**src/rtl/cordic_pkg.sv**
```systemverilog
// Shared constants for the CORDIC arbiter: Q2.16 angle format, the pi/2 range
// limit, iteration defaults and the sequencer state encoding.
package cordic_pkg;

  localparam int ANGLE_W  = 18;
  localparam int Q_INT    = 2;
  localparam int Q_FRAC   = 16;
  localparam int ITER_DEF = 16;
  localparam int IDX_W    = 5;

  localparam logic [ANGLE_W-1:0] PI_2      = 18'h19220;
  localparam logic [ANGLE_W-1:0] ANGLE_MAX = PI_2;

  localparam int ST_W = 3;
  typedef logic [ST_W-1:0] state_t;

  localparam logic [ST_W-1:0] ST_IDLE = 3'd0;
  localparam logic [ST_W-1:0] ST_LOAD = 3'd1;
  localparam logic [ST_W-1:0] ST_ITER = 3'd2;
  localparam logic [ST_W-1:0] ST_CAPT = 3'd3;
  localparam logic [ST_W-1:0] ST_RESP = 3'd4;

  // Signed range test; the most negative code (-2^17) is always outside +-max.
  function automatic logic angle_ok(input logic [ANGLE_W-1:0] a,
                                    input logic [ANGLE_W-1:0] max);
    logic signed [ANGLE_W-1:0] s;
    logic signed [ANGLE_W-1:0] m;
    s = a;
    m = max;
    return (s <= m) && (s >= -m);
  endfunction

endpackage

```
**src/rtl/cordic_arbiter_rr_arb2.sv**
```systemverilog
// Two-way round-robin arbiter: combinational grant from the request pair and
// the remembered last grant, which only advances when the caller accepts.
module rr_arb2
  import cordic_pkg::*;
(
  input  logic       clk_i,
  input  logic       rst_i,
  input  logic [1:0] req_i,
  input  logic       update_i,
  output logic       grant_valid_o,
  output logic       grant_id_o
);

  logic last_q;
  logic last_d;

  always_comb begin
    grant_valid_o = |req_i;
    if (&req_i) begin
      grant_id_o = ~last_q;
    end else begin
      grant_id_o = req_i[1];
    end
    last_d = update_i ? grant_id_o : last_q;
  end

  // Reset to 1 so requester 0 wins the first contested round.
  always_ff @(posedge clk_i or posedge rst_i) begin
    if (rst_i) begin
      last_q <= 1'b1;
    end else begin
      last_q <= last_d;
    end
  end

endmodule

```
**src/rtl/cordic_arbiter.sv**
```systemverilog
// Sequencer sharing one iterative CORDIC core between two requesters:
// arbitrate, load, step ITER micro-rotations, capture, return tagged result.
module cordic_arbiter
  import cordic_pkg::*;
#(
  parameter int                  ANGLE_W_P = ANGLE_W,
  parameter int                  ITER      = ITER_DEF,
  parameter int                  IDX_W_P   = IDX_W,
  parameter logic [ANGLE_W-1:0]  ANGLE_LIM = ANGLE_MAX
) (
  input  logic                 clock,
  input  logic                 init,
  input  logic                 req0,
  input  logic [ANGLE_W_P-1:0] angle0,
  output logic                 ack0,
  input  logic                 req1,
  input  logic [ANGLE_W_P-1:0] angle1,
  output logic                 ack1,
  output logic                 core_load,
  output logic [ANGLE_W_P-1:0] core_angle,
  output logic                 core_step,
  output logic [IDX_W_P-1:0]   core_index,
  input  logic [ANGLE_W_P-1:0] core_cos,
  input  logic [ANGLE_W_P-1:0] core_sin,
  output logic                 rsp_valid,
  input  logic                 rsp_ready,
  output logic                 rsp_id,
  output logic                 rsp_err,
  output logic [ANGLE_W_P-1:0] rsp_cos,
  output logic [ANGLE_W_P-1:0] rsp_sin,
  output logic [ST_W-1:0]      dbg_state
);

  localparam logic [IDX_W_P-1:0] IDX_LAST = IDX_W_P'(ITER - 1);

  // Handshakes: reqN is held by the client until its one-cycle ackN; a result
  // transfers on any rising edge where rsp_valid && rsp_ready are both high.

  state_t               state_q, state_d;
  logic [IDX_W_P-1:0]   idx_q, idx_d;
  logic [ANGLE_W_P-1:0] angle_q, angle_d;
  logic                 id_q, id_d;
  logic                 err_q, err_d;
  logic                 ack0_q, ack0_d;
  logic                 ack1_q, ack1_d;
  logic                 rsp_id_q, rsp_id_d;
  logic                 rsp_err_q, rsp_err_d;
  logic [ANGLE_W_P-1:0] rsp_cos_q, rsp_cos_d;
  logic [ANGLE_W_P-1:0] rsp_sin_q, rsp_sin_d;

  logic                 grant_valid;
  logic                 grant_id;
  logic                 accept;
  logic [ANGLE_W_P-1:0] sel_angle;
  logic                 sel_ok;

  assign accept    = (state_q == ST_IDLE) && grant_valid;
  assign sel_angle = grant_id ? angle1 : angle0;
  assign sel_ok    = angle_ok(sel_angle, ANGLE_LIM);

  rr_arb2 u_arb (
    .clk_i        (clock),
    .rst_i        (init),
    .req_i        ({req1, req0}),
    .update_i     (accept),
    .grant_valid_o(grant_valid),
    .grant_id_o   (grant_id)
  );

  always_comb begin
    state_d   = state_q;
    idx_d     = idx_q;
    angle_d   = angle_q;
    id_d      = id_q;
    err_d     = err_q;
    ack0_d    = 1'b0;
    ack1_d    = 1'b0;
    rsp_id_d  = rsp_id_q;
    rsp_err_d = rsp_err_q;
    rsp_cos_d = rsp_cos_q;
    rsp_sin_d = rsp_sin_q;
    case (state_q)
      ST_IDLE: begin
        if (accept) begin
          angle_d = sel_angle;
          id_d    = grant_id;
          err_d   = ~sel_ok;
          ack0_d  = ~grant_id;
          ack1_d  = grant_id;
          // Out-of-range angles skip the core entirely.
          state_d = sel_ok ? ST_LOAD : ST_CAPT;
        end
      end
      ST_LOAD: begin
        idx_d   = '0;
        state_d = ST_ITER;
      end
      ST_ITER: begin
        if (idx_q == IDX_LAST) begin
          idx_d   = '0;
          state_d = ST_CAPT;
        end else begin
          idx_d = idx_q + 1'b1;
        end
      end
      ST_CAPT: begin
        rsp_id_d  = id_q;
        rsp_err_d = err_q;
        rsp_cos_d = err_q ? '0 : core_cos;
        rsp_sin_d = err_q ? '0 : core_sin;
        state_d   = ST_RESP;
      end
      ST_RESP: begin
        if (rsp_ready) begin
          state_d = ST_IDLE;
        end
      end
      default: begin
        state_d = ST_IDLE;
        idx_d   = '0;
      end
    endcase
  end

  always_ff @(posedge clock or posedge init) begin
    if (init) begin
      state_q   <= ST_IDLE;
      idx_q     <= '0;
      angle_q   <= '0;
      id_q      <= 1'b0;
      err_q     <= 1'b0;
      ack0_q    <= 1'b0;
      ack1_q    <= 1'b0;
      rsp_id_q  <= 1'b0;
      rsp_err_q <= 1'b0;
      rsp_cos_q <= '0;
      rsp_sin_q <= '0;
    end else begin
      state_q   <= state_d;
      idx_q     <= idx_d;
      angle_q   <= angle_d;
      id_q      <= id_d;
      err_q     <= err_d;
      ack0_q    <= ack0_d;
      ack1_q    <= ack1_d;
      rsp_id_q  <= rsp_id_d;
      rsp_err_q <= rsp_err_d;
      rsp_cos_q <= rsp_cos_d;
      rsp_sin_q <= rsp_sin_d;
    end
  end

  // Core strobes decode straight from the registered state, so they clear
  // together with it on reset.
  assign core_load  = (state_q == ST_LOAD);
  assign core_step  = (state_q == ST_ITER);
  assign core_index = idx_q;
  assign core_angle = angle_q;
  assign rsp_valid  = (state_q == ST_RESP);
  assign ack0       = ack0_q;
  assign ack1       = ack1_q;
  assign rsp_id     = rsp_id_q;
  assign rsp_err    = rsp_err_q;
  assign rsp_cos    = rsp_cos_q;
  assign rsp_sin    = rsp_sin_q;
  assign dbg_state  = state_q;

  a_load_step_excl: assert property (@(posedge clock) disable iff (init)
    !(core_load && core_step));
  a_idx_bound: assert property (@(posedge clock) disable iff (init)
    core_index <= IDX_LAST);
  a_ack_onehot: assert property (@(posedge clock) disable iff (init)
    !(ack0 && ack1));

endmodule

```
**config.mk**
```make
export PLATFORM = asap7
export DESIGN_NAME = cordic_arbiter
export DESIGN_NICKNAME = d
export VERILOG_FILES = /design/src/rtl/cordic_pkg.sv /design/src/rtl/cordic_arbiter_rr_arb2.sv /design/src/rtl/cordic_arbiter.sv
export SDC_FILE = /design/constraint.sdc
export NUM_CORES = 1
export LEC_CHECK = 0
export ABC_AREA = 0
export BUFFER_PORTS_ARGS = -buffer_cell BUFx2_ASAP7_75t_R
export CAP_MARGIN = 5
export CORE_ASPECT_RATIO = 0.6
export CORE_MARGIN = 1
export CORE_UTILIZATION = 35
export CORNER = WC
export CTS_CLUSTER_SIZE = 16
export DETAILED_ROUTE_END_ITERATION = 7
export GPL_TIMING_DRIVEN = 1
export PLACE_DENSITY = 0.67
export SLEW_MARGIN = 15
export SYNTH_ARGS = -nofsm -noshare
export SYNTH_HDL_FRONTEND = slang
export SYNTH_SLANG_ARGS = --single-unit
```
**constraint.sdc**
```tcl
# times in ps, capacitances in fF
create_clock -name clock -period 520 [get_ports clock]
set_input_delay 52 -clock clock [delete_from_list [all_inputs] [get_ports clock]]
set_output_delay 52 -clock clock [all_outputs]
set_load 0.5 [all_outputs]
```
After elaboration in Yosys (flattened, before gate mapping)
Index checks and enable logic that the tools add are counted.
W data, S select, Z words.
{ "totals": {"regBits": 69, "inputBits": 77, "output_inout_bits": 69, "elab_cells": 49} }
{ "op_classes": {"n_addsub": 1, "order_cmp": 2, "eq_ne": 8, "n_mux": 15, "bitwise": 3, "reduce_logical": 8} }
{ "op_table": {"columns": ["cell", "count"], "rows": [
  ["$mux W18", 3],
  ["$ge A18 B18 Y1 const B", 1],
  ["$le A18 B18 Y1 const B", 1],
  ["$pmux W3 S5", 1],
  ["$pmux W5 S2", 1],
  ["$mux W3", 3],
  ["$eq A3 B2 Y1 const B", 2],
  ["$ne A2 B1 Y1 const B", 3],
  ["$add A5 B1 Y5 const B", 1],
  ["$eq A5 B4 Y1 const B", 1],
  ["$mux W1", 5],
  ["$mux W5", 1],
  ["$reduce_and A2 Y1", 2],
  ["$eq A3 B1 Y1 const B", 1],
  ["$eq A3 B3 Y1 const B", 1],
  ["$logic_not A3 Y1", 1],
  ["$not A1 Y1", 3],
  ["$reduce_and A3 Y1", 1],
  ["$reduce_or A3 Y1", 1],
  ["$logic_and A1 B1 Y1", 2],
  ["$mux W2", 1],
  ["$reduce_or A2 Y1", 1]
]} }

Logic depth before layout (Yosys ltp)
Gate-level depths: netlist (run 1).
{ "logic_depth": {"word_depth": 8, "ltp_mapped": 9, "depth_no_buf": 7} }

Modules after synthesis
A second synthesis (run 1) with hierarchy kept.
{ "unflattened": {"cells_unflattened": 395, "hier_area_um2": 52.969} }
{ "by_module_without_submodules": {"columns": ["module", "n_inst", "cells_each", "area_each_um2", "seq_area_each_um2"], "rows": [
  ["cordic_arbiter", 1, 387, 52.051, 25.777],
  ["rr_arb2", 1, 8, 0.919, 0.379]
]} }

Worst setup path after synthesis (run 1)
Ideal clock, no wire load.
{ "synth_timing": {"path_kind": "reg2reg", "startpoint": "reg u_arb.last_q", "endpoint": "reg state_q[1] (netlist: dbg_state[1])", "setup_time_ps": 11.9, "t_arrival_ps": 448.5, "t_required_ps": 508.1, "setup_slack_ps": 59.5, "stages_incl_launch_ff": 8, "n_path_buf": 1, "synth_period_minus_slack_ps": 460.5, "cell_sequence": "DFFASRHQNx1 -> BUFx2 -> OA21x2 -> OR3x1 -> AO221x1 -> OR5x1 -> OA211x2 -> OA21x2"} }
{ "synth_via": {"elab_chain_cells": 8, "elab_cells_between_ends": 9, "classes_between": "2 x order compare; 5 x mux; 1 x bitwise; 1 x reduce/logical"} }
{ "synth_rtl": {"columns": ["item", "line", "rtl"], "rows": [
  ["from (decl)", "cordic_arbiter_rr_arb2.sv:14", "logic last_q;"],
  ["from (signal assigned)", "cordic_arbiter_rr_arb2.sv:32", "last_q <= last_d;"],
  ["$not A1 Y1 (*)", "cordic_arbiter_rr_arb2.sv:20", "grant_id_o = ~last_q;"],
  ["$mux W1 (*)", "cordic_arbiter_rr_arb2.sv:19", "if (&req_i) begin"],
  ["$mux W18 (*)", "cordic_arbiter.sv:58", "assign sel_angle = grant_id ? angle1 : angle0;"],
  ["$le A18 B18 Y1 / $ge A18 B18 Y1 (equally long branches)", "cordic_pkg.sv:30", "return (s <= m) && (s >= -m);"],
  ["$logic_and A1 B1 Y1 (*)", "cordic_pkg.sv:30", null],
  ["$mux W2 (*)", "cordic_arbiter.sv:91", "state_d = sel_ok ? ST_LOAD : ST_CAPT;"],
  ["$mux W3 (*)", "cordic_arbiter.sv:84", "if (accept) begin"],
  ["$pmux W3 S5 (*)", "cordic_arbiter.sv:82", "case (state_q)"],
  ["to (signal assigned)", "cordic_arbiter.sv:139", "state_q <= state_d;"],
  ["to (decl)", "cordic_arbiter.sv:39", "state_t state_q, state_d;"]
]} }
Every way passes the cells marked *; elsewhere a longest branch is shown, timed or not. The select of a mux whose other input is x is not followed.
A chain may end at the register's enable or synchronous reset.

Worst setup path after layout (run 1)
Ends and elaborated chain as after synthesis.

==> flow_results.org, run 1 <==
** Floorplan
- The initial utilization of the core area, before any placement, comes to 0.355.
- Area of the core :: ~150 sq um
- Number of primary I/O pins :: around 150
- Chip Height :: 11.6 microns
- The die covers just over 200 sq um.
- The die is 18.0 microns wide.
- Number of rows in the core area :: 35

** Timing
- Final setup slack of the worst path :: roughly 13 ps
- For this run, the top clock speed supported by timing is slightly below 2 GHz.
- Final setup TNS :: 0 ps
- Setup-violating endpoint count in the final report :: 0
- Minimum clock period after layout :: 507 ps
- Final worst-path cycle share :: 0.975
- RSZ-0062 raised after global routing :: false
- Hold Fails Final Rpt :: 0
- At the pin with the least slew margin, the transition time is 219 ps.
- Max-slew headroom at the worst pin :: 0.314
- Setup skew after layout :: 6.22 ps
- Total count of max-transition violations in the final report :: 0

** Setup path
- In this run the critical register-to-register path is captured at dbg_state[1].
- In this run the worst path has a maximum fanout of 11.
- Delay of the slowest cell on the worst path :: 103 ps
- The critical path goes through BUFx2, OA211x2, AO21x2, OR5x1, OR5x1, OA211x2, OA21x2.
- STA puts the critical path data required time at roughly 610 ps.
- The worst register-to-register path has a depth of 7.
- Worst reg2reg path startpoint :: u_arb.last_q
- The slowest stage of the critical path belongs to the cell DFFASRHQNx1.
- Worst EP arrival :: a little under 600 ps
- In this run the register-to-register setup slack is ~13 ps.
- The setup path with the least slack is of type flip-flop to flip-flop.
- Nature of the critical path startpoint :: flip-flop
- Crit path capture type :: flip-flop

** Yosys
- Ys flop type :: DFFASRHQNx1
- Seq/Total Area, Yosys :: 0.489
- Yosys top cell by area :: DFFASRHQNx1
- Post-Synthesis Cell Area :: 53.5 sq um
- Synthesis instantiated 25 different standard cells from the library.
- Register bit count reported by yosys :: 69
- Main area contributors after synthesis :: DFFASRHQNx1 49%, AO21x1 13%, AND3x1 7.8%
- Of the post-synthesis cell area, the dominant cell type holds 0.489.
- In the synthesized netlist the async set-or-reset flop fraction comes to 1.00.
- Synthesized area per cell :: roughly 0.13 sq um
- Dominant cell by count in the synthesized netlist :: AO21x1
- In the synthesized netlist, the cells that appear most often are 81 x AO21x1, 72 x INVx1, 69 x DFFASRHQNx1.
- Synthesis warning total :: 1
- Synthesized instance count :: 405

** Cells and area
- Number of antenna cells inserted :: 0
- Number of nets in the finished design :: 699
- Number of filler instances in the final layout :: ~770
- Of the cells placed in the final design, the portion with a size suffix greater than 1 is 0.391.
- Compared with the post-synthesis result, the final layout area differs by 31.2%.

** Clocking
- TritonCTS built the clock tree.
- Worst-case clock buffer depth :: 2
- H-tree Lvls :: 3
- The clock reaches the later pin of the worst-skew pair after roughly 92 ps.
- Root Buffer Master :: BUFx4
- Clock tree synthesis found a total of 69 sinks.
- Clock slew at the register clock pins of the worst setup and hold paths :: 36 ps
- The number of gates resized after CTS was 0.
- Buffers inserted during clock tree synthesis total 9.

** Place
- Once detailed placement completed, the half-perimeter wirelength came to roughly 1000 microns.
- Buffers placed on the I/O ports in this run total 145.
- Before CTS, the worst setup slack after placement is 19.4 ps.
- RePlAce Congestion :: 0.577

** Routing
- The first TritonRoute pass finished after 3 iterations.
- Dividing the detail-routed wire length by the instance count gives 1.99 microns.
- Residual DRC :: 0
- The highest layer touched by signal routing is M5.
- Detail Route M3 WL :: 546 microns
- After detailed routing, the M4 layer carries 188 microns of wire.
- For this block, wires on M2 add up to 604 microns.
- Drt via density :: 6.55
- ANT nets after route :: 0
- The routed layout has approximately 4.6k vias.
- Summed over all layers, the routed wires come to between 1000 and 1500 microns.
- After the first detailed-routing iteration, the DRC count stood at 170.

** Global route
- Global routing finished with a remaining overflow of 0.
- The number of global-route vias before repair came to approximately 4.2k.
- For this run, the total global-route usage over all layers was measured as 0.0792.
- Maximum number of pins on one net before global-route repair :: 48
- The first global-routing pass estimated 2130 microns of wire.

** Power and ir drop
- After layout, the design draws a total of 596 uW.
- Maximum vdd drop :: roughly 0.0023 V
- Dividing total power by cell area gives a power density of ~8500 mW/mm^2.
- Reported leakage power :: roughly 680 nW

** Min path
- The worst hold path was traced through 3 stages.
- The worst hold path terminates at rsp_sin[6].
- The worst hold path begins at core_sin[6].
- Worst Hold Class :: input port to flip-flop

** Status
- The run finished with clean final reports.

** Job
- Across the run, the number of max-cap violations was 0.
-- flip-flops by register name (all words and copies together) (netlist names) --
register and flops:
ack1 1, core_angle 18, rsp_id 1, core_index 5, rsp_sin 18, id_q 1
ack0 1, dbg_state 3, rsp_cos 18, err_q 1, u_arb.last_q 1, rsp_err 1
-- per-stage QoR --
stage / std cells / cell area [sq um] / utilization / hold WS [ps]
3_3_place_gp: 670 / 67.9 / 0.451 / 91.2
4_1_cts: 688 / 69.6 / 0.462 / 0.614
3_5_place_dp: 670 / 67.9 / 0.451 / 93.3
6_report: 696 / 70.2 / 0.466 / 5.07
5_1_grt: 696 / 70.2 / 0.466 / 0.302
2_1_floorplan: 473 / 56.5 / - / 68.6
-- area by class of cell --
| class | instances | area [sq um] | share of cell area |
|---|---|---|---|
| sequential | 69 | 26.2 | 0.373 |
| multi-input combinational | 230 | 21.7 | 0.309 |
| timing repair buffer | 170 | 12.5 | 0.178 |
| inverter | 73 | 3.24 | 0.0461 |
| tie | 69 | 3.02 | 0.0430 |
| tap | 70 | 2.04 | 0.0291 |
| clock buffer | 10 | 1.12 | 0.0160 |
| clock inverter | 5 | 0.423 | 0.00602 |
-- metal layers --
metal,up-vias,GRT usage
M2,2457,0.214
M1,1703,-
M3,336,0.124
M5,0,0.0196
M7,-,0
M6,0,0
M4,65,0.0370
-- power by group --
| group | total (mW) | internal (mW) | switching [mW] |
|---|---|---|---|
| combinational | 0.310 | 0.157 | 0.152 |
| clock | 0.0797 | 0.0345 | 0.0452 |
| sequential | 0.206 | 0.187 | 0.0196 |
-- worst max-delay path by stage --
stage,slack [ps],cells after the start,from,to
after floorplan,46,1,init,u_arb.last_q
after global placement,26,7,u_arb.last_q,err_q
after detailed placement,19,9,req0,err_q
after CTS,15,7,u_arb.last_q,err_q
after global routing,8,7,u_arb.last_q,dbg_state[1]
final,13,7,u_arb.last_q,dbg_state[1]
-- placed cells by master, fill, tap and decap left out --
master	instances
TIEHIx1	69
BUFx2	167
INVx3	4
OA31x2	1
DFFASRHQNx1	69
INVx5	2
INVx2	1
AO21x1	81
INVx1	71
NOR2x1	7
AND3x1	48
BUFx3	1
NAND2x1	9
AND2x2	16
AO21x2	1
OAI21x1	4
OA21x2	27
BUFx10	1
OR3x1	7
OA211x2	12
BUFx6f	1
OA22x2	1
AOI21x1	6
AO221x1	1
NOR3x1	1
BUFx4	9
BUFx5	1
OR4x1	2
AND4x1	1
OR5x1	3
AO32x1	2
-- critical path, delay by kind of cell (launching register included) --
kind,cells,cell delay [ps]
AO/OA/AOI/OAI,4,199
buffers and inverters,1,56
flip-flops,1,103
AND/OR/NAND/NOR,2,141
-- logic make-up (layout without fill, tap and decap cells) --
kind of cell / Yosys count / count (layout) / share of synthesized area
other cells: 1 / 69 / 0.000818
simple gates: 94 / 94 / 0.158
compound gates: 136 / 136 / 0.248
buf+inv: 105 / 258 / 0.105
flops: 69 / 69 / 0.489
-- what timing repair did --
item | CTS | global route
hold endpoints to repair | 3 | 8
setup buffers | 0 | 0
hold buffers | 3 | 8
endpoints found under the setup margin | 0 | 0
(Power assumes the default switching activity.)
==> run 2, diff against run 1 <==
--- a/config.mk
+++ b/config.mk
@@ -8,7 +8,7 @@
 export ABC_AREA = 0
 export BUFFER_PORTS_ARGS = -buffer_cell BUFx2_ASAP7_75t_R
 export CAP_MARGIN = 5
-export CORE_ASPECT_RATIO = 0.6
+export CORE_ASPECT_RATIO = 0.9
 export CORE_MARGIN = 1
 export CORE_UTILIZATION = 35
 export CORNER = WC
==> run 2 against run 1 <==
Critical endpoint is now err_q. Global-route usage is 0.38 points lower. Sequential share of layout area is 0.078 points higher. First-iteration DRC count is 59% lower. Largest power group unchanged.
==> flow_results.org, run 2 (same netlist as run 1, synthesis figures left out) <==
** Timing
- The final hold violation count is 0 (unchanged).
- The share of the clock period used by the worst path after layout came to 0.972 (-0.00260).
- The minimum clock period came to 506 ps (-1.35 ps).
- Worst-margin pin slew :: 207 ps (-12.0 ps)
- The worst relative slew slack is 0.352 (+0.0376).
- The count of endpoints failing setup in the final report is 0 (unchanged).
- The maximum operating frequency was 1.98 GHz (+0.27%).
- RSZ-0062 raised after global routing :: false
- The setup TNS is 0 ps (unchanged).
- The number of slew-limit violations in the final report is 0 (unchanged).
- The final clock skew was 6.41 ps (+0.194 ps).

** Global route
- The aggregate global routing overflow is 0 (unchanged).
- The first-pass GRT wire length came to 2030 microns (-4.7%).
- Vias in the first global route :: 4032 (-3.3%)
- Maximum number of pins on one net before global-route repair :: 46 (-4.2%)
- The global router's overall resource usage came to 0.0754 (-0.00381).

** Power and ir drop
- Maximum vdd drop :: 0.00239 V (+4.4%)
- Reported net switching power :: 207 uW (-4.5%)
- The internal power contribution is 383 uW (+1.3%).
- The power per unit of standard cell area came to 8440 mW/mm^2 (-0.60%).
- The clock share of power came to 0.133 (about the same).
- Sequential group share of total power :: 0.348 (about the same)
- The combinational cell fraction of total power was 0.519 (about the same).
- The static power due to leakage was 669 nW (-1.2%).
- Fraction of power spent switching nets :: 0.350 (-0.0134)

** Routing
- Sum of routed wire length over all layers :: 1270 microns (-8.2%)
- Drt via density :: 6.22 (-5.1%)
- The residual DRC count came to 0 (unchanged).
- Via count :: 4374 (-4.1%)
- The final routed wire length divided by cell count is 1.81 microns (-9.1%).
- The remaining antenna violation count after routing is 0 (unchanged).
- Number of iterations in the first detailed-routing pass :: 4 (+1)
- The violation count after the first detailed-routing iteration was 70 (-59%).

** Clocking
- The clock buffer count from CTS came to 9 (unchanged).
- The H-tree depth reported by CTS was 3 (unchanged).
- The clock transition at the register clock pins on the worst setup and hold paths after CTS came to 32 ps (-4 ps).
- TritonCTS built the clock tree.
- Post-CTS Repair Setup Buffers :: 0 (unchanged)
- The maximum number of buffers from clock root to sink was 2 (unchanged).
- In this run the clock root is driven by a BUFx4.
- Insertion delay of the later-clocked pin in the worst-skew pair :: 89 ps (-2 ps)
- Number of sinks on the clock net :: 69 (unchanged)

** Place
- RePlAce Congestion :: 0.576 (-0.17%)
- The total of buffers placed on input and output ports was 145 (unchanged).
- Post-detailed-placement half-perimeter wirelength :: 1010 microns (-3.6%)

** Cells and area
- The area growth from synthesis to layout is 31.0%.
- The final core area utilization came to 0.466 (-0.000743).
- Top library cells by usage in the layout, fill and taps aside :: 160 x BUFx2, 81 x AO21x1, 71 x INVx1
- Fraction of layout instances using a drive strength above 1 :: 0.382 (-0.00888)
- Most common cell after layout, fill and taps aside :: BUFx2
- The number of nets in the layout is 692 (-1.0%).
- Number of filler instances in the final layout :: 809 (+5.2%)
- Number of antenna cells inserted :: 0 (unchanged)

** Setup path
- On the critical path, the stage with the largest delay is an instance of DFFASRHQNx1.
- In this run the critical register-to-register path is captured at err_q.
- The worst setup path is captured at a flip-flop.
- The signal arrival time at the worst endpoint was 588 ps (-4 ps).
- Largest fanout on the critical path :: 11 (unchanged)
- Depth of the most critical reg-to-reg path :: 7 (unchanged)
- The worst setup path is launched from a flip-flop.
- Data required time at the worst endpoint :: 602 ps (-3 ps)
- Worst reg2reg path startpoint :: u_arb.last_q
- Delay of the slowest cell on the worst path :: 102 ps (-2 ps)
- The internal reg-to-reg setup slack was 14 ps (about the same).
- WS Path Type :: flip-flop to flip-flop
- The critical path goes through BUFx2, OA211x2, AO21x2, OR5x1, OR5x1, OA211x2, OA21x2.

** Floorplan
- The effective utilization at floorplan came to 0.356 (about the same).
- The core outline area came to 150 sq um (about the same).
- The height of the chip was 13.7 microns (+19%).
- The number of standard-cell rows in the floorplan was 43 (+23%).
- Die width :: 15.0 microns (-16%)
- Floorplan die area :: 206 sq um (-0.75%)
- Number of primary I/O pins :: 146 (unchanged)

** Min path
- The tightest min-delay check is of the input port to asynchronous set/reset pin type.

** Job
- Max_cap viols :: 0 (unchanged)

** Status
- Run status :: completed
==> run 2: layer usage <==
metal / share of wire / GRT usage / routed length [microns] / vias to the layer above
M1: - / - / - / 1687
M2: 0.41 / 0.182 / 527 / 2294
M3: 0.42 / 0.132 / 535 / 335
M4: 0.13 / 0.0354 / 166 / 58
M5: 0.032 / 0.0246 / 41 / 0
M6: 0 / 0 / 0 / 0
M7: 0 / 0 / 0 / -
==> run 2: power by group through the flow <==
stage / Combinational (mW) / Clock [mW] / Sequential (mW)
global placement: 0.305 / 0 / 0.209
floorplan: 0.228 / 0 / 0.206
CTS: 0.309 / 0.0807 / 0.206
finish: 0.307 / 0.0784 / 0.206
global route: 0.326 / 0.0846 / 0.209
detailed placement: 0.307 / 0 / 0.209
==> run 2: layout make-up <==
type | count | area [sq um] | share of cell area
tie | 69 | 3.02 | 0.0431
clock buffer | 12 | 1.44 | 0.0206
timing repair buffer | 163 | 11.9 | 0.170
clock inverter | 1 | 0.0875 | 0.00125
inverter | 73 | 3.24 | 0.0462
sequential | 69 | 26.2 | 0.373
tap | 86 | 2.51 | 0.0358
multi-input combinational | 230 | 21.7 | 0.309
==> run 2: through the flow <==
step	instances	instance area [sq um]	power (mW)	hold WS [ps]	setup slack (ps)
after floorplan	473	56.5	0.434	68.6	45.8
after CTS	701	69.9	0.596	3.32	17.1
after global placement	687	68.3	0.514	93.7	27.9
after detailed placement	687	68.3	0.517	95.4	20.4
after global routing	703	70.1	0.619	0.112	5.24
final	703	70.1	0.591	3.45	14.5
==> run 2: critical path: cells and delay by family (launching register included) <==
family / cells / cell delay (ps)
AOI/OAI and AO/OA: 4 / 199
buffers and inverters: 1 / 56
DFF: 1 / 102
and+or+nand+nor: 2 / 142
==> run 2: how the worst max path moves through the flow <==
| stage | start | slack [ps] | cells after the start | endpoint |
|---|---|---|---|---|
| after floorplan | init | 46 | 1 | u_arb.last_q |
| after global placement | u_arb.last_q | 28 | 7 | dbg_state[1] |
| after detailed placement | req0 | 20 | 8 | dbg_state[1] |
| after CTS | u_arb.last_q | 17 | 7 | err_q |
| after global routing | u_arb.last_q | 5 | 7 | err_q |
| final | u_arb.last_q | 14 | 7 | err_q |
==> run 2: timing repair <==
action                                  4_1_cts  5_1_grt
resized for setup                             0        0
endpoints found under the hold margin         1        2
endpoints found under the setup margin        0        0
hold buffers                                  1        2
==> run 3, diff against run 2 <==
--- a/config.mk
+++ b/config.mk
@@ -5,7 +5,7 @@
 export SDC_FILE = /design/constraint.sdc
 export NUM_CORES = 1
 export LEC_CHECK = 0
-export ABC_AREA = 0
+export ABC_AREA = 1
 export BUFFER_PORTS_ARGS = -buffer_cell BUFx2_ASAP7_75t_R
 export CAP_MARGIN = 5
 export CORE_ASPECT_RATIO = 0.9
@@ -14,6 +14,7 @@
 export CORNER = WC
 export CTS_CLUSTER_SIZE = 16
 export DETAILED_ROUTE_END_ITERATION = 7
+export GPL_ROUTABILITY_DRIVEN = 0
 export GPL_TIMING_DRIVEN = 1
 export PLACE_DENSITY = 0.67
 export SLEW_MARGIN = 15
==> run 3 against run 2 <==
Combinational power fell by 5%. Critical path type unchanged. Core utilization up 2.4 points. Largest cell class unchanged. Clock skew fell by 0.37 ps. Sequential share of layout area down 1.8 points. Largest power group unchanged.
==> flow_results.org, run 3 <==
** Routing
- Sum of routed wire length over all layers :: 1210 microns (-5.1%)
- The remaining antenna violation count after routing is 0 (unchanged).
- The routed via count came to 4198 (-4.0%).
- The M2 routed wirelength after detailed routing is 495 microns (-6.1%).
- The residual DRC count was 0 (unchanged).
- The total iterations of the first detailed-routing run came to 2 (-2).
- Count of routing violations after the opening detailed-route iteration :: 89 (+27%)
- The total M3 wirelength after detailed routing was 519 microns (-3.0%).
- The routed length on M4 came to 144 microns (-13%).
- The average via count per standard cell is 5.72 (-8.1%).
- Routed wire length per instance :: 1.64 microns (-9.1%)

** Power and ir drop
- The switching part of the total is 0.359 (+0.00906).
- The power per unit of standard cell area was 8090 mW/mm^2 (-4.1%).
- The maximum vdd drop is 0.00260 V (+8.8%).
- Reported net switching power :: 214 uW (+3.3%)
- Clock Power Share :: 0.149 (+0.016)
- The internal power contribution is 381 uW (-0.70%).
- Combinational share of power :: 0.489 (-0.030)
- Overall power of the completed layout :: 595 uW (+0.70%)
- Sequential group share of total power :: 0.362 (+0.014)
- The static power due to leakage is 658 nW (-1.7%).

** Setup path
- Nature of the critical path startpoint :: flip-flop
- The biggest cell delay along the critical path was 98 ps (-3 ps).
- Data required time at the worst endpoint :: 582 ps (-20 ps)
- STA classifies the critical path endpoint as a flip-flop.
- The worst setup path is of the flip-flop to flip-flop kind.
- The signal on the critical path passes through INVx1, NAND2x1, BUFx3, AOI21x1, NOR2x1, NOR3x1, NAND3x1, OAI21x1, OAI21x1, OAI21x1, NAND2x2.
- The cell that appears most often on the critical path is OAI21x1.
- Largest fanout on the critical path :: 10 (-1)
- The signal arrival time at the worst endpoint is 556 ps (-32 ps).
- Max stage delay cell, worst path :: DFFASRHQNx1

** Timing
- Final worst-path cycle share :: 0.950 (-0.0226)
- The measured slew at the worst slew-check pin came to 161 ps (-46.2 ps).
- Fmax achieved :: 2.03 GHz (+2.4%)
- Setup skew after layout :: 6.04 ps (-0.369 ps)
- Setup-violating endpoint count in the final report :: 0 (unchanged)
- The post-route worst setup slack is 26.2 ps (+11.8 ps).
- The final hold violation count was 0 (unchanged).
- The setup TNS was 0 ps (unchanged).
- RSZ-0062 raised after global routing :: false
- The worst relative slew slack came to 0.496 (+0.144).
- Minimum clock period after layout :: 494 ps (-11.8 ps)
- The number of slew-limit violations in the final report came to 0 (unchanged).

** Floorplan
- Number of rows in the core area :: 43 (unchanged)
- The core outline area came to 150 sq um (unchanged).
- The height of the chip came to 13.7 microns (-0.15%).
- Number of primary I/O pins :: 146 (unchanged)
- The die outline area was 206 sq um (-0.31%).
- The effective utilization at floorplan came to 0.354 (-0.00126).
- The die span in x came to 15.0 microns (-0.15%).

** Yosys
- Synthesized area per cell :: 0.136 sq um (+3.2%)
- Synthesis warning total :: 1 (unchanged)
- The synthesized cell area was 53.3 sq um (-0.36%).
- Most frequent cells after synthesis :: 96 x INVx1, 69 x DFFASRHQNx1, 54 x NOR2x1
- Ys flop type :: DFFASRHQNx1
- The sequential area share after synthesis was 0.491 (+0.00174).
- Proportion of synthesized flip-flops having asynchronous set or reset :: 1.00 (unchanged)
- The number of flip-flops and latches in the synthesized netlist is 69 (unchanged).
- The proportion of netlist area held by the largest area contributor came to 0.491 (+0.00174).
- Main area contributors after synthesis :: DFFASRHQNx1 49%, AO22x1 9.1%, NOR2x1 8.9%
- Of all cell types, the one taking the most synthesized area is DFFASRHQNx1.
- The count of distinct cell types in the synthesized netlist came to 25 (unchanged).
- INVx1 is the most common cell in the netlist.
- The post-synthesis instance total was 391 (-3.5%).

** Global route
- First-pass GRT wire length :: 1920 microns (-5.2%)
- Overall fraction of global-route tracks in use :: 0.0721 (-0.00326)
- The aggregate global routing overflow was 0 (unchanged).
- The number of global-route vias before repair was 3888 (-3.6%).
- The pin count of the biggest net entering global routing is 57 (+24%).

** Cells and area
- The number of nets in the layout came to 720 (+4.0%).
- The multi-input gate area in the final layout was 20.9 sq um (-3.5%).
- Number of filler instances in the final layout :: 788 (-2.6%)
- The proportion of layout cells with a drive suffix above 1 is 0.364 (-0.0183).
- Finished Core Util :: 0.489 (+0.0235)
- Summed area of non-filler cells in the final layout :: 73.6 sq um (+5.1%)
- The library cell used most frequently in the layout, excluding fill and tap cells, is BUFx2.
- The sequential cell area is 26.2 sq um (unchanged).
- The count of inserted antenna diode cells is 0 (unchanged).
- Layout overhead on the synthesized area :: 38.1%
- In the layout the commonest cells are 186 x BUFx2, 95 x INVx1, 69 x DFFASRHQNx1, 69 x TIEHIx1, 54 x NOR2x1.

** Clocking
- The clock transition at the register clock pins on the worst setup and hold paths after CTS was 35 ps (+3 ps).
- Insertion delay of the later-clocked pin in the worst-skew pair :: 91 ps (+2 ps)
- H-tree Lvls :: 3 (unchanged)
- The maximum number of buffers from clock root to sink came to 2 (unchanged).
- Root Buffer Master :: BUFx4
- The clock buffer count from CTS came to 9 (unchanged).
- The number of sinks driven by the clock tree came to 69 (unchanged).
- TritonCTS built the clock tree.

** Min path
- Worst Hold Class :: input port to flip-flop

** Job
- Max_cap viols :: 0 (unchanged)

** Status
- The run finished with clean final reports.

** Place
- Post-detailed-placement half-perimeter wirelength :: 955 microns (-5.6%)
- Placed cell areas :: 68.3 sq um (about the same)
- Setup Slack @ Placement :: 30.1 ps (+9.63 ps)
- I/O Buffers :: 145 (unchanged)
run 3: power by group through the flow:
| stage | registers [mW] | clock network [mW] | logic [mW] |
|---|---|---|---|
| final | 0.215 | 0.0888 | 0.291 |
| after floorplan | 0.216 | 0 | 0.203 |
| after detailed placement | 0.219 | 0 | 0.288 |
| after global routing | 0.218 | 0.0947 | 0.310 |
| after global placement | 0.218 | 0 | 0.287 |
| after CTS | 0.215 | 0.0907 | 0.293 |
run 3: worst max-delay path: cells and delay by family (launching register included):
kind                   cells  cell delay (ps)
AO/OA/AOI/OAI              4               94
AND/OR/NAND/NOR            5              182
buffers and inverters      2               88
flip-flops                 1               98
run 3: path summary, 6_finish.rpt:
| path | from | endpoint | slack [ps] | depth (start not counted) |
|---|---|---|---|---|
| setup / recovery | u_arb.last_q | dbg_state[1] | 26 | 11 |
| hold / removal | core_cos[14] | rsp_cos[14] | 11 | 3 |
| setup reg to reg | u_arb.last_q | dbg_state[1] | 26 | 11 |
| hold reg to reg | rsp_err | rsp_err | 85 | 1 |
| max in group asynchronous | init | id_q | 315 | 7 |
| min in group asynchronous | init | rsp_sin[17] | 21 | 4 |
run 3: cell type report:
cell class                 count  area share
sequential                    69       0.355
inverter                     101      0.0614
clock inverter                 4     0.00456
clock buffer                  12      0.0204
tap                           86      0.0341
multi-input combinational    200       0.284
timing repair buffer         193       0.199
tie                           69      0.0410
run 3: routing by layer:
| metal | GRT usage | up-vias | share of wire |
|---|---|---|---|
| M6 | 0 | 0 | 0 |
| M1 | - | 1644 | - |
| M4 | 0.0338 | 60 | 0.12 |
| M7 | 0 | - | 0 |
| M3 | 0.122 | 268 | 0.43 |
| M2 | 0.176 | 2226 | 0.41 |
| M5 | 0.0267 | 0 | 0.040 |
run 3: logic make-up (layout without fill, tap and decap cells):
logic type / count (synthesis) / after routing / synth area share
other: 1 / 69 / 0.000821
AOI/OAI and AO/OA: 100 / 100 / 0.217
and+or+nand+nor: 100 / 100 / 0.175
DFF: 69 / 69 / 0.491
buffers and inverters: 121 / 310 / 0.116
run 3: stage by stage:
step,hold WS (ps),instances
after floorplan,61.4,459
after global placement,86.0,677
after detailed placement,87.0,677
after CTS,8.10,730
after global routing,3.40,734
final,11.3,734
run 3: what timing repair did:
action	CTS	global route
hold buffers	37	2
setup buffers	0	0
endpoints found under the hold margin	37	8
resized for setup	0	0
